[src/rtl/pulse_gen.sv]
// pulse_gen: delayed pulse generator fed by the lut output.
// Each accepted input edge is queued with a due timestamp D = max(DELAY,3)
// ticks in the future. When the queue head falls due it is popped and either
// starts a WIDTH-tick pulse (WIDTH>0, rising edges only) or replays the
// recorded input level (WIDTH=0, delay-line mode).
// Ports:
//   clk_i, reset_i          clock, synchronous active-high reset
//   enable_i                1 = accept edges, 0 = flush and idle
//   inp_i                   input bit
//   DELAY / DELAY_WSTB      delay in ticks and its write strobe
//   WIDTH / WIDTH_WSTB      pulse width (0 = delay line) and its write strobe
//   out_o                   delayed pulse / delayed waveform
//   perr_o                  one-tick strobe for a dropped edge
//   missed_cnt_o            saturating count of dropped edges
//   queued_o                queue occupancy after this tick's push/pop
module pulse_gen #(
    parameter int unsigned QUEUE_DEPTH = 16,
    parameter int unsigned TS_W        = 32
) (
    input  logic                           clk_i,
    input  logic                           reset_i,
    input  logic                           enable_i,
    input  logic                           inp_i,
    input  logic [31:0]                    DELAY,
    input  logic                           DELAY_WSTB,
    input  logic [31:0]                    WIDTH,
    input  logic                           WIDTH_WSTB,
    output logic                           out_o,
    output logic                           perr_o,
    output logic [31:0]                    missed_cnt_o,
    output logic [$clog2(QUEUE_DEPTH):0]   queued_o
);

    localparam int unsigned AW    = $clog2(QUEUE_DEPTH);
    localparam int unsigned CW    = AW + 1;
    localparam int unsigned CMP_W = ((TS_W > 32) ? TS_W : 32) + 1;

    // Edge queue storage
    logic [TS_W-1:0] r_due_mem [QUEUE_DEPTH];
    logic            r_lvl_mem [QUEUE_DEPTH];

    logic [TS_W-1:0] r_ts;
    logic            r_prev;
    logic [AW-1:0]   r_wr;
    logic [AW-1:0]   r_rd;
    logic [CW-1:0]   r_count;
    logic            r_out;
    logic [31:0]     r_cnt;
    logic            r_perr;
    logic [31:0]     r_missed;
    logic [TS_W-1:0] r_last_ts;
    logic            r_have_last;

    logic            w_flush;
    logic            w_edge;
    logic            w_rise;
    logic            w_wmode0;
    logic [31:0]     w_d_eff;
    logic [TS_W-1:0] w_due;
    logic            w_pop;
    logic            w_cand;
    logic            w_overlap;
    logic            w_full;
    logic            w_push;
    logic            w_drop;
    logic [CMP_W-1:0] w_age;
    logic [CMP_W-1:0] w_lim;

    // Edge classification, overlap/full checks and push/pop decisions
    always_comb begin
        w_flush   = DELAY_WSTB | WIDTH_WSTB | ~enable_i;
        w_edge    = inp_i ^ r_prev;
        w_rise    = inp_i & ~r_prev;
        w_wmode0  = (WIDTH == 32'd0);
        w_d_eff   = (DELAY < 32'd3) ? 32'd3 : DELAY;
        w_due     = r_ts + TS_W'(w_d_eff);
        w_age     = CMP_W'(r_ts - r_last_ts);
        w_lim     = CMP_W'(WIDTH) + CMP_W'(1);
        w_pop     = ~w_flush && (r_count != CW'(0)) && (r_due_mem[r_rd] == r_ts);
        w_cand    = ~w_flush && (w_wmode0 ? w_edge : w_rise);
        w_overlap = ~w_wmode0 && r_have_last && (w_age < w_lim);
        // A pop in the same tick frees the slot before the push lands
        w_full    = (r_count == CW'(QUEUE_DEPTH)) && ~w_pop;
        w_push    = w_cand && ~w_overlap && ~w_full;
        w_drop    = w_cand && (w_overlap || w_full);
    end

    // Queue payload writes (no reset needed; validity tracked by r_count)
    always_ff @(posedge clk_i) begin
        if (w_push) begin
            r_due_mem[r_wr] <= w_due;
            r_lvl_mem[r_wr] <= inp_i;
        end
    end

    // Control state, pointers and output shaping
    always_ff @(posedge clk_i) begin
        if (reset_i) begin
            r_ts        <= '0;
            r_prev      <= 1'b0;
            r_wr        <= '0;
            r_rd        <= '0;
            r_count     <= '0;
            r_out       <= 1'b0;
            r_cnt       <= '0;
            r_perr      <= 1'b0;
            r_missed    <= '0;
            r_last_ts   <= '0;
            r_have_last <= 1'b0;
        end else begin
            r_ts   <= r_ts + TS_W'(1);
            r_prev <= inp_i;
            r_perr <= w_drop;
            if (w_drop && (r_missed != 32'hFFFF_FFFF)) begin
                r_missed <= r_missed + 32'd1;
            end
            if (w_flush) begin
                r_wr        <= '0;
                r_rd        <= '0;
                r_count     <= '0;
                r_out       <= 1'b0;
                r_cnt       <= '0;
                r_have_last <= 1'b0;
            end else begin
                if (w_push) begin
                    r_wr <= r_wr + AW'(1);
                    if (~w_wmode0) begin
                        r_last_ts   <= r_ts;
                        r_have_last <= 1'b1;
                    end
                end
                if (w_pop) begin
                    r_rd <= r_rd + AW'(1);
                end
                r_count <= r_count + CW'(w_push) - CW'(w_pop);
                if (w_pop) begin
                    if (w_wmode0) begin
                        r_out <= r_lvl_mem[r_rd];
                    end else begin
                        r_out <= 1'b1;
                        r_cnt <= WIDTH - 32'd1;
                    end
                end else if (~w_wmode0) begin
                    // Hold for WIDTH ticks total including the pop tick
                    if (r_cnt != 32'd0) begin
                        r_cnt <= r_cnt - 32'd1;
                    end else begin
                        r_out <= 1'b0;
                    end
                end
            end
        end
    end

    assign out_o        = r_out;
    assign perr_o       = r_perr;
    assign missed_cnt_o = r_missed;
    assign queued_o     = r_count;

endmodule

[config.mk]
export PLATFORM = ihp-sg13g2
export DESIGN_NAME = pulse_gen
export DESIGN_NICKNAME = d
export VERILOG_FILES = /design/src/rtl/pulse_gen.sv
export SDC_FILE = /design/constraint.sdc
export NUM_CORES = 1
export LEC_CHECK = 0
export BUFFER_PORTS_ARGS = -buffer_cell sg13g2_buf_2
export CORE_MARGIN = 25
export CORE_UTILIZATION = 40
export DETAILED_ROUTE_END_ITERATION = 16
export HOLD_SLACK_MARGIN = 0.08
export PLACE_DENSITY = 0.65
export SYNTH_ARGS = -nofsm -noshare
export SYNTH_HDL_FRONTEND = slang
export SYNTH_SLANG_ARGS = --single-unit
[constraint.sdc]
create_clock -name clk_i -period 3.75 [get_ports clk_i]
set_clock_uncertainty 0.2 [all_clocks]
set_input_delay 0.75 -clock clk_i [delete_from_list [all_inputs] [get_ports clk_i]]
set_output_delay 0.75 -clock clk_i [all_outputs]
set_load 0.01 [all_outputs]
==> metrics.txt, run 1 <==
Sw Ratio 25.8%; Power, Total 23.5 mW; yosys warns 1; vias in the first global route 28,900; synthesis-to-finish area growth 22.1%; # rows 112; routed vias/inst 5.91; P_sw 6.07 mW; area leader, netlist dfrbpq_1; Final nets 4,816; Overflow after GRT 0; Wirelength per Cell 30.3 um; Synth area leaders dfrbpq_1 (46%), mux2_1 (15%), mux4_1 (7.8%); r2r worst-path depth 30; Final setup viols 265; #FFs+latches synth 677; 1st-iter DRT viols 1,543; worst min path class flip-flop to flip-flop; share of layout cells above drive strength 1 14.2%; core region area 180,000 um2; H-tree depth 4; Critical Path End r_due_mem[9][13]$_DFFE_PP_; hold path start r_cnt[28]$_SDFFE_PP0P_; CP Launch Point WIDTH[5]; Max Fanout on Critical Path 8; worst vdd ir 14.4 mV; Routed Wire Length 144,000 um; DR pass1 iterations 5; final worst slack -0.0482 ns; static leakage 6400 nW; port bufs 108; max-fanout violation count 1; Hold Buf Count CTS 0; Starting Density 40.3%; Post-DP HPWL 111,000 um; Worst Setup Path Type input pin to flip-flop; largest net degree at the start of global routing 17; Cell variety after synth 42; Worst path slowest cell nor4_2; violated checks fanout limit, setup timing; Most common cell on crit path buf_2; Tot GR Track Use 8.00%; top-count cell post-synth dfrbpq_1; Fmax 263 MHz; Top FF cell, synth dfrbpq_1; Hold Vio Cnt, Final 0; n_diodes 0; part of the power in combinational logic 28.1%; GP Congestion 0.473; first-pass GRT wire length 214,000 um; slowest stage delay, CP 0.23 ns; Die W 476 um; startpoint type of the worst setup path input pin; final core occ 49.2%; Power Internal 17.4 mW; DP Worst Slack -0.652 ns; P per Cell Area 265 nW/um2; Cell Area, Synth 72,400 um2; post-route DRC violation count 0; root buf cell buf_16; Mean Syn Cell Area 20.3 um2; RR Endpoint r_due_mem[9][13]$_DFFE_PP_; slew margin rel. 85.5%; initial antenna violation count 0; max-cap viol count 0; Tapcells 0; Sink Count 677; worst r2r src r_ts[14]$_SDFF_PP0_; clock network fraction of design power 28.3%; worst-margin pin slew 0.364 ns; arrival time worst endpoint 3.83 ns; Setup crit end kind flip-flop; I/O Pins 109; status finished, violations left; reg2reg setup slack 0.06 ns; sequential share of power 43.6%; post-synthesis sequential area ratio 45.8%; Required @ worst endpoint 3.78 ns; Max Buffers Root-to-Sink 3; Clock Latency Late Sink 0.36 ns; clock transition at the registers of the reported paths 0.02 ns; Die Ht 476 um; CTS tree done; Detail Route Antenna Nets 0; cell count after synthesis 3,573; top-area cell type share of the netlist area 45.8%; Tcrit/Tclk final 101%; min cycle time layout 3.80 ns; Die ar. 226,000 um2; total number of vias 28,100; Slew Viols, Final 0; RSZ-0062 raised after global routing true; synth cell count leaders dfrbpq_1 (677), mux2_1 (601), nor2_1 (265), buf_1 (223), nand2_1 (184); CTS buffer count 102
## worst min-delay path by stage
| stage | end | depth (start not counted) |
|---|---|---|
| global route | r_cnt[4]$_SDFFE_PP0P_ | 2 |
| floorplan | r_cnt[28]$_SDFFE_PP0P_ | 2 |
| CTS | r_cnt[28]$_SDFFE_PP0P_ | 2 |
| global placement | out_o$_SDFFE_PP0P_ | 2 |
| detailed placement | r_cnt[28]$_SDFFE_PP0P_ | 2 |
| finish | r_cnt[28]$_SDFFE_PP0P_ | 2 |
## layout by cell type, fill, tap and decap left out, drive strengths merged, types with 37 or more instances in the layout
master	n
a21o	37
a21oi	144
a221oi	38
and2	56
buf	971
dfrbpq	677
inv	94
mux2	601
mux4	149
nand2	186
nand2b	103
nand3	56
nand4	37
nor2	275
nor2b	67
nor3	76
nor4	44
o21ai	146
tiehi	677
xnor2	157
xor2	45
## power groups by stage
stage          Combinational [mW]  Sequential, mW  Clock [mW]
2_1_floorplan                5.01            10.3           0
3_3_place_gp                 6.28            10.3           0
3_5_place_dp                 6.44            10.3           0
4_1_cts                      6.49            10.2        6.68
5_1_grt                      7.22            10.2        6.94
6_report                     6.60            10.2        6.64
## layout make-up
type                       count  area [um2]
inverter                      94         513
multi-input combinational   2337       32700
timing repair buffer         857       12000
clock buffer                 114        5150
tie                          677        4910
sequential                   677       33200
fill                        9751       91400
## metal layers
layer | up-vias | part of all wire [%] | track usage, % | wire length [um]
Metal1 | 14800 | - | - | -
Metal2 | 12800 | 53 | 19.3 | 75900
Metal3 | 549 | 44 | 13.1 | 64100
Metal4 | 2 | 2.9 | 0.248 | 4230
Metal5 | - | 0.0014 | 0 | 2
## registers in the layout (all words and copies together) (netlist names), 4 cells and up, named ones only
signal and count:
r_due_mem 512, r_wr 4, queued_o 5, r_cnt 32, r_lvl_mem 16, missed_cnt_o 32, r_rd 4, r_last_ts 32
r_ts 32
## timing repair
item,4_1_cts,5_1_grt
pin swaps,21,62
resized for setup,40,151
setup buffers,32,49
setup endpoints to repair,587,631
## through the flow
step | instance area [um2] | cells | setup TNS (ns) | hold slack (ns)
3_5_place_dp | 80600 | 4563 | -286.48 | 0.0935
4_1_cts | 86500 | 4709 | -2.12 | 0.101
2_1_floorplan | 77900 | 4249 | -68.57 | 0.0779
6_report | 88500 | 4756 | -3.13 | 0.0970
5_1_grt | 88500 | 4756 | -100.39 | 0.114
3_3_place_gp | 80600 | 4563 | -308.46 | 0.0903
## cell families (layout without fill, tap and decap cells)
family	count (synthesis)	after routing	synth area share (%)
DFF	677	677	45.8
and+or+nand+nor	985	985	12.3
buffers and inverters	558	1065	9.36
muxes	750	750	22.9
other	1	677	0.0100
AOI/OAI and AO/OA	400	400	5.59
xor gates and xnor gates	202	202	4.05
## worst max-delay path: cells and delay by family
kind	cells	cell delay, ns
AND/OR/NAND/NOR	9	1.24
multiplexers	2	0.36
buffers and inverters	7	0.68
XOR/XNOR	1	0.12
AO/OA/AOI/OAI	6	0.67
Power figures use the tool's default switching activity.
==> run 2, diff against run 1 <==
CORE_MARGIN = unset   (was 25)
==> run 2 against run 1 <==
  * The flow still finishes with violations (fanout limit, setup timing)
  * Final area rose by 1.1%
  * Sequential cell count did not move
  * Largest cell class unchanged
  * Cell count rose by 1.1%
  * First-iteration DRC count fell by 12%
  * Maximum frequency fell by 5.3%
  * Global-route usage rose by 0.62 points
  * Clock power barely moved
  * Power rose by 3.3%
  * Routed wire length fell by 0.59%
  * Non-clock buffer count rose by 50
  * Critical path depth rose by 6
  * Core utilization rose by 0.50 points
==> metrics.txt, run 2 (synthesis results as in run 1) <==
routed vias/inst 5.89; static leakage 6370 nW; Overflow after GRT 0; status finished, violations left; Fmax 249 MHz; RSZ-0062 raised after global routing true; Power, Total 24.2 mW; Clock Latency Late Sink 0.37 ns; max-cap viol count 0; Max Buffers Root-to-Sink 3; Required @ worst endpoint 3.80 ns; port bufs 108; worst min path class flip-flop to flip-flop; Finished Layout Cells 4,806; Hold Buf Count CTS 0; startpoint type of the worst setup path input pin; Tapcells 0; fillers 9,712; CP Launch Point WIDTH[3]; violated checks fanout limit, setup timing; Max Fanout on Critical Path 5; core region area 180,000 um2; DR pass1 iterations 7; synthesis-to-finish area growth 23.5%; first-pass GRT wire length 214,000 um; RR Endpoint r_due_mem[7][0]$_DFFE_PP_; Worst Setup Path Type input pin to flip-flop; slowest stage delay, CP 0.17 ns; 1st-iter DRT viols 1,365; Final nets 4,866; post-route DRC violation count 0; I/O Pins 109; GP Congestion 0.460; Die ar. 212,000 um2; Tot GR Track Use 8.62%; critical path depth 31; arrival time worst endpoint 4.06 ns; clock transition at the registers of the reported paths 0.03 ns; Die Ht 461 um; Detail Route Antenna Nets 0; worst-margin pin slew 0.492 ns; Hold Vio Cnt, Final 0; largest register by flop count r_due_mem; r2r worst-path depth 27; critical path buffer and inverter count 14; largest net degree at the start of global routing 17; Routed Wire Length 143,000 um; max-fanout violation count 1; Setup crit end kind flip-flop; worst r2r src r_ts[12]$_SDFF_PP0_; total number of vias 28,300; most frequent cells in the layout tiehi (677), dfrbpq_1 (671), mux2_1 (601), buf_1 (417), nor2_1 (262); min cycle time layout 4.01 ns; CTS buffer count 102; root buf cell buf_16; Final setup viols 593; n_diodes 0; Slew Viols, Final 0; Largest register FFs 512; reg2reg setup slack -0.10 ns; Sink Count 677; Worst path slowest cell and4_1; final worst slack -0.262 ns; vias in the first global route 29,100; Largest delay share family, worst path simple AND/OR/NAND/NOR gates; initial antenna violation count 0; Placed Cells 4,610; commonest non-fill, non-tap cell in the layout tiehi; Wirelength per Cell 29.8 um; Die W 461 um; CTS tree done; Post-DP HPWL 111,000 um; worst vdd ir 21.1 mV; # rows 112; H-tree depth 4; Critical Path End r_due_mem[7][0]$_DFFE_PP_; share of layout cells above drive strength 1 15.1%; Most common cell on crit path buf_1; slew margin rel. 80.4%; Starting Density 40.2%; P per Cell Area 271 nW/um2; Tcrit/Tclk final 107%
==> run 2: cell count changes in the layout (fill, tap and decap cells not counted), moves of 5 or more <==
cell,previous run,this run
buf_4,33,54
and4_2,4,9
and4_1,19,14
buf_16,189,197
buf_2,195,205
buf_8,139,148
==> run 2: final cells by class <==
| class | count | area [um2] | area share (%) |
|---|---|---|---|
| clock buffers | 114 | 5150 | 5.76 |
| inverters | 94 | 512 | 0.572 |
| multi-input cells | 2337 | 32800 | 36.6 |
| flip-flops and latches | 677 | 33200 | 37.1 |
| tie cells | 677 | 4910 | 5.49 |
| repair buffers | 907 | 12900 | 14.5 |
==> run 2: report_power, final <==
part           internal, mW  switching [mW]
Clock                  4.39            2.24
Sequential             10.1           0.111
Combinational          3.57            3.81
==> run 2: repair_timing <==
| item | CTS | global route |
|---|---|---|
| pin swaps | 18 | 33 |
| hold endpoints to repair | 0 | 0 |
| endpoints found under the setup margin | 602 | 633 |
| setup buffers | 40 | 47 |
| gates resized for setup | 142 | 91 |
==> run 2: metrics by stage <==
stage	TNS, ns	hold slack, ns	setup slack [ns]	instance area [um2]	utilization (%)
after floorplan	-68.57	0.0779	-0.156	77900	-
after global placement	-328.10	0.0915	-0.767	81100	45.1
after detailed placement	-344.02	0.0962	-0.782	81100	45.1
after CTS	-19.09	0.104	-0.0869	88400	49.1
after global routing	-169.36	0.123	-0.368	89500	49.7
final	-65.74	0.102	-0.262	89500	49.7
==> run 2: worst min path at each step <==
stage / start / to / slack, ns / cells after the start
final: r_cnt[28]$_SDFFE_PP0P_ / r_cnt[28]$_SDFFE_PP0P_ / 0.10 / 2
after global routing: r_due_mem[1][28]$_DFFE_PP_ / r_due_mem[1][28]$_DFFE_PP_ / 0.12 / 1
after CTS: r_cnt[8]$_SDFFE_PP0P_ / r_cnt[8]$_SDFFE_PP0P_ / 0.10 / 2
after detailed placement: r_cnt[8]$_SDFFE_PP0P_ / r_cnt[8]$_SDFFE_PP0P_ / 0.1 / 2
after global placement: r_cnt[25]$_SDFFE_PP0P_ / r_cnt[25]$_SDFFE_PP0P_ / 0.09 / 2
after floorplan: r_cnt[28]$_SDFFE_PP0P_ / r_cnt[28]$_SDFFE_PP0P_ / 0.08 / 2
==> run 2: per-layer routing <==
metal	wire length, um	global-route usage (%)
Metal2	76600	21.1
Metal3	62900	13.9
Metal4	3860	0.0995
Metal5	0	0
==> run 2: worst min-delay path, stage by stage, from the launching register on <==
cell	delay, ns
dfrbpq_1	0.17
nand2b_1	0.04
a21oi_1	0.05
==> run 3, diff against run 2 <==
PLACE_DENSITY = 0.62   (was 0.65)
clock period = 3.9 ns   (was 3.75 ns; I/O delays follow)
==> run 3 against run 2 <==
  * The flow still finishes with violations (fanout limit, setup timing)
  * Register-to-register slack improved by 0.32 ns
  * Routed wire length rose by 0.16%
  * Sequential cell count did not move
  * Combinational power fell by 14%
  * Worst hold slack improved by 0.0010 ns
  * Sequential power fell by 4%
  * First-iteration DRC count fell by 4.7%
  * Clock-buffer cell count did not move
  * Final area fell by 1.4%
  * Critical endpoint is now r_due_mem[4][30]$_DFFE_PP_
  * Largest power group unchanged
==> metrics.txt, run 3 (synthesis results as in run 1) <==
Max Fanout on Critical Path 8; Post-DP HPWL 110,000 um; Setup crit end kind flip-flop; Final nets 4,807; Wirelength per Cell 30.3 um; 1st-iter DRT viols 1,301; min cycle time layout 3.97 ns; r2r worst-path depth 27; clock transition at the registers of the reported paths 0.02 ns; RSZ-0062 raised after global routing true; GP Congestion 0.449; final worst slack -0.0750 ns; worst vdd ir 15.4 mV; share of layout cells above drive strength 1 14.1%; Largest register FFs 512; Clock Latency Late Sink 0.36 ns; Fmax 252 MHz; first-pass GRT wire length 213,000 um; max-cap viol count 0; Metal3 WL 63,700 um; status finished, violations left; I/O Pins 109; total number of vias 28,000; startpoint type of the worst setup path input pin; RR Endpoint missed_cnt_o[9]$_SDFFE_PP0P_; vias in the first global route 28,900; synthesis-to-finish area growth 21.8%; routed vias/inst 5.89; Detail Route Antenna Nets 0; arrival time worst endpoint 4.00 ns; Metal4 WL 3430 um; Worst path slowest cell or4_1; Required @ worst endpoint 3.93 ns; Metal2 wire length 76,500 um; Die ar. 212,000 um2; static leakage 6410 nW; worst min path class flip-flop to flip-flop; initial antenna violation count 0; Die W 461 um; worst r2r src r_ts[14]$_SDFF_PP0_; commonest non-fill, non-tap cell in the layout tiehi; max-fanout violation count 1; root buf cell buf_16; largest net degree at the start of global routing 17; # rows 112; Overflow after GRT 0; Die Ht 461 um; Max Buffers Root-to-Sink 3; reg2reg setup slack 0.22 ns; H-tree depth 4; Critical Path End r_due_mem[4][30]$_DFFE_PP_; violated checks fanout limit, setup timing; worst-margin pin slew 0.377 ns; largest register by flop count r_due_mem; most frequent cells in the layout tiehi (677), dfrbpq_1 (670), mux2_1 (601), buf_1 (403), nor2_1 (263); port bufs 108; DR pass1 iterations 5; Most common cell on crit path buf_2; core region area 180,000 um2; CP Launch Point DELAY[25]; n_diodes 0; Tapcells 0; Hold Vio Cnt, Final 0; Worst Setup Path Type input pin to flip-flop; Tcrit/Tclk final 102%; Routed Wire Length 144,000 um; post-route DRC violation count 0; Sink Count 677; Hold WS 0.103 ns; Power, Total 22.5 mW; CTS tree done; slew margin rel. 85.0%; Tot GR Track Use 8.57%; Final setup viols 63; slowest stage delay, CP 0.26 ns; Slew Viols, Final 0; P per Cell Area 255 nW/um2; CTS buffer count 102; Starting Density 40.2%
==> run 3: critical path, delay by kind of cell <==
| family | cells | cell delay (ns) |
|---|---|---|
| simple gates | 10 | 1.28 |
| buf+inv | 9 | 0.93 |
| compound gates | 5 | 0.79 |
| xor+xnor | 1 | 0.11 |
| mux | 1 | 0.11 |
==> run 3: final cells by class <==
class | count | area [um2]
fillers | 9838 | 91800
flip-flops and latches | 677 | 33200
multi-input cells | 2337 | 32700
repair buffers | 848 | 11700
clock buffers | 114 | 5150
tie cells | 677 | 4910
inverters | 94 | 512
==> run 3: how the worst min path moves through the flow <==
stage                                start                          end  slack [ns]  cells past startpoint
6_report             r_cnt[4]$_SDFFE_PP0P_        r_cnt[4]$_SDFFE_PP0P_        0.10                      2
5_1_grt        r_due_mem[14][19]$_DFFE_PP_  r_due_mem[14][19]$_DFFE_PP_        0.12                      1
4_1_cts              r_cnt[4]$_SDFFE_PP0P_        r_cnt[4]$_SDFFE_PP0P_        0.10                      2
3_5_place_dp         r_cnt[4]$_SDFFE_PP0P_        r_cnt[4]$_SDFFE_PP0P_         0.1                      2
3_3_place_gp         r_cnt[8]$_SDFFE_PP0P_        r_cnt[8]$_SDFFE_PP0P_        0.09                      2
2_1_floorplan       r_cnt[28]$_SDFFE_PP0P_       r_cnt[28]$_SDFFE_PP0P_        0.08                      2
==> run 3: routing by layer <==
| metal | vias to the layer above | GRT usage [%] | part of all wire [%] |
|---|---|---|---|
| Metal1 | 14800 | - | - |
| Metal2 | 12700 | 20.6 | 53 |
| Metal3 | 479 | 14.1 | 44 |
| Metal4 | 2 | 0.207 | 2.4 |
| Metal5 | - | 0 | 0.0028 |
==> run 3: stage by stage <==
| step | area [um2] | worst slack (ns) | util (%) | std cells | TNS, ns |
|---|---|---|---|---|---|
| floorplan | 77500 | -0.0441 | - | 4249 | -13.11 |
| global placement | 80600 | -0.493 | 44.8 | 4559 | -217.73 |
| detailed placement | 80600 | -0.469 | 44.8 | 4559 | -191.50 |
| CTS | 85800 | 0.0100 | 47.7 | 4678 | 0 |
| global route | 88200 | -0.202 | 49.0 | 4747 | -19.45 |
| finish | 88200 | -0.0750 | 49.0 | 4747 | -2.82 |
==> run 3: report_power, final <==
part	internal (mW)	total [mW]	switching, mW
logic	2.76	6.32	3.55
registers	9.73	9.84	0.110
clock network	4.22	6.37	2.15
total	16.7	22.5	5.81
==> run 3: timing repair <==
| action | in CTS | in global routing |
|---|---|---|
| cloned | 0 | 0 |
| hold buffers | 0 | 0 |
| gates resized for setup | 3 | 188 |
| endpoints found under the setup margin | 595 | 629 |
| setup buffers | 5 | 73 |
| pin swaps | 9 | 73 |
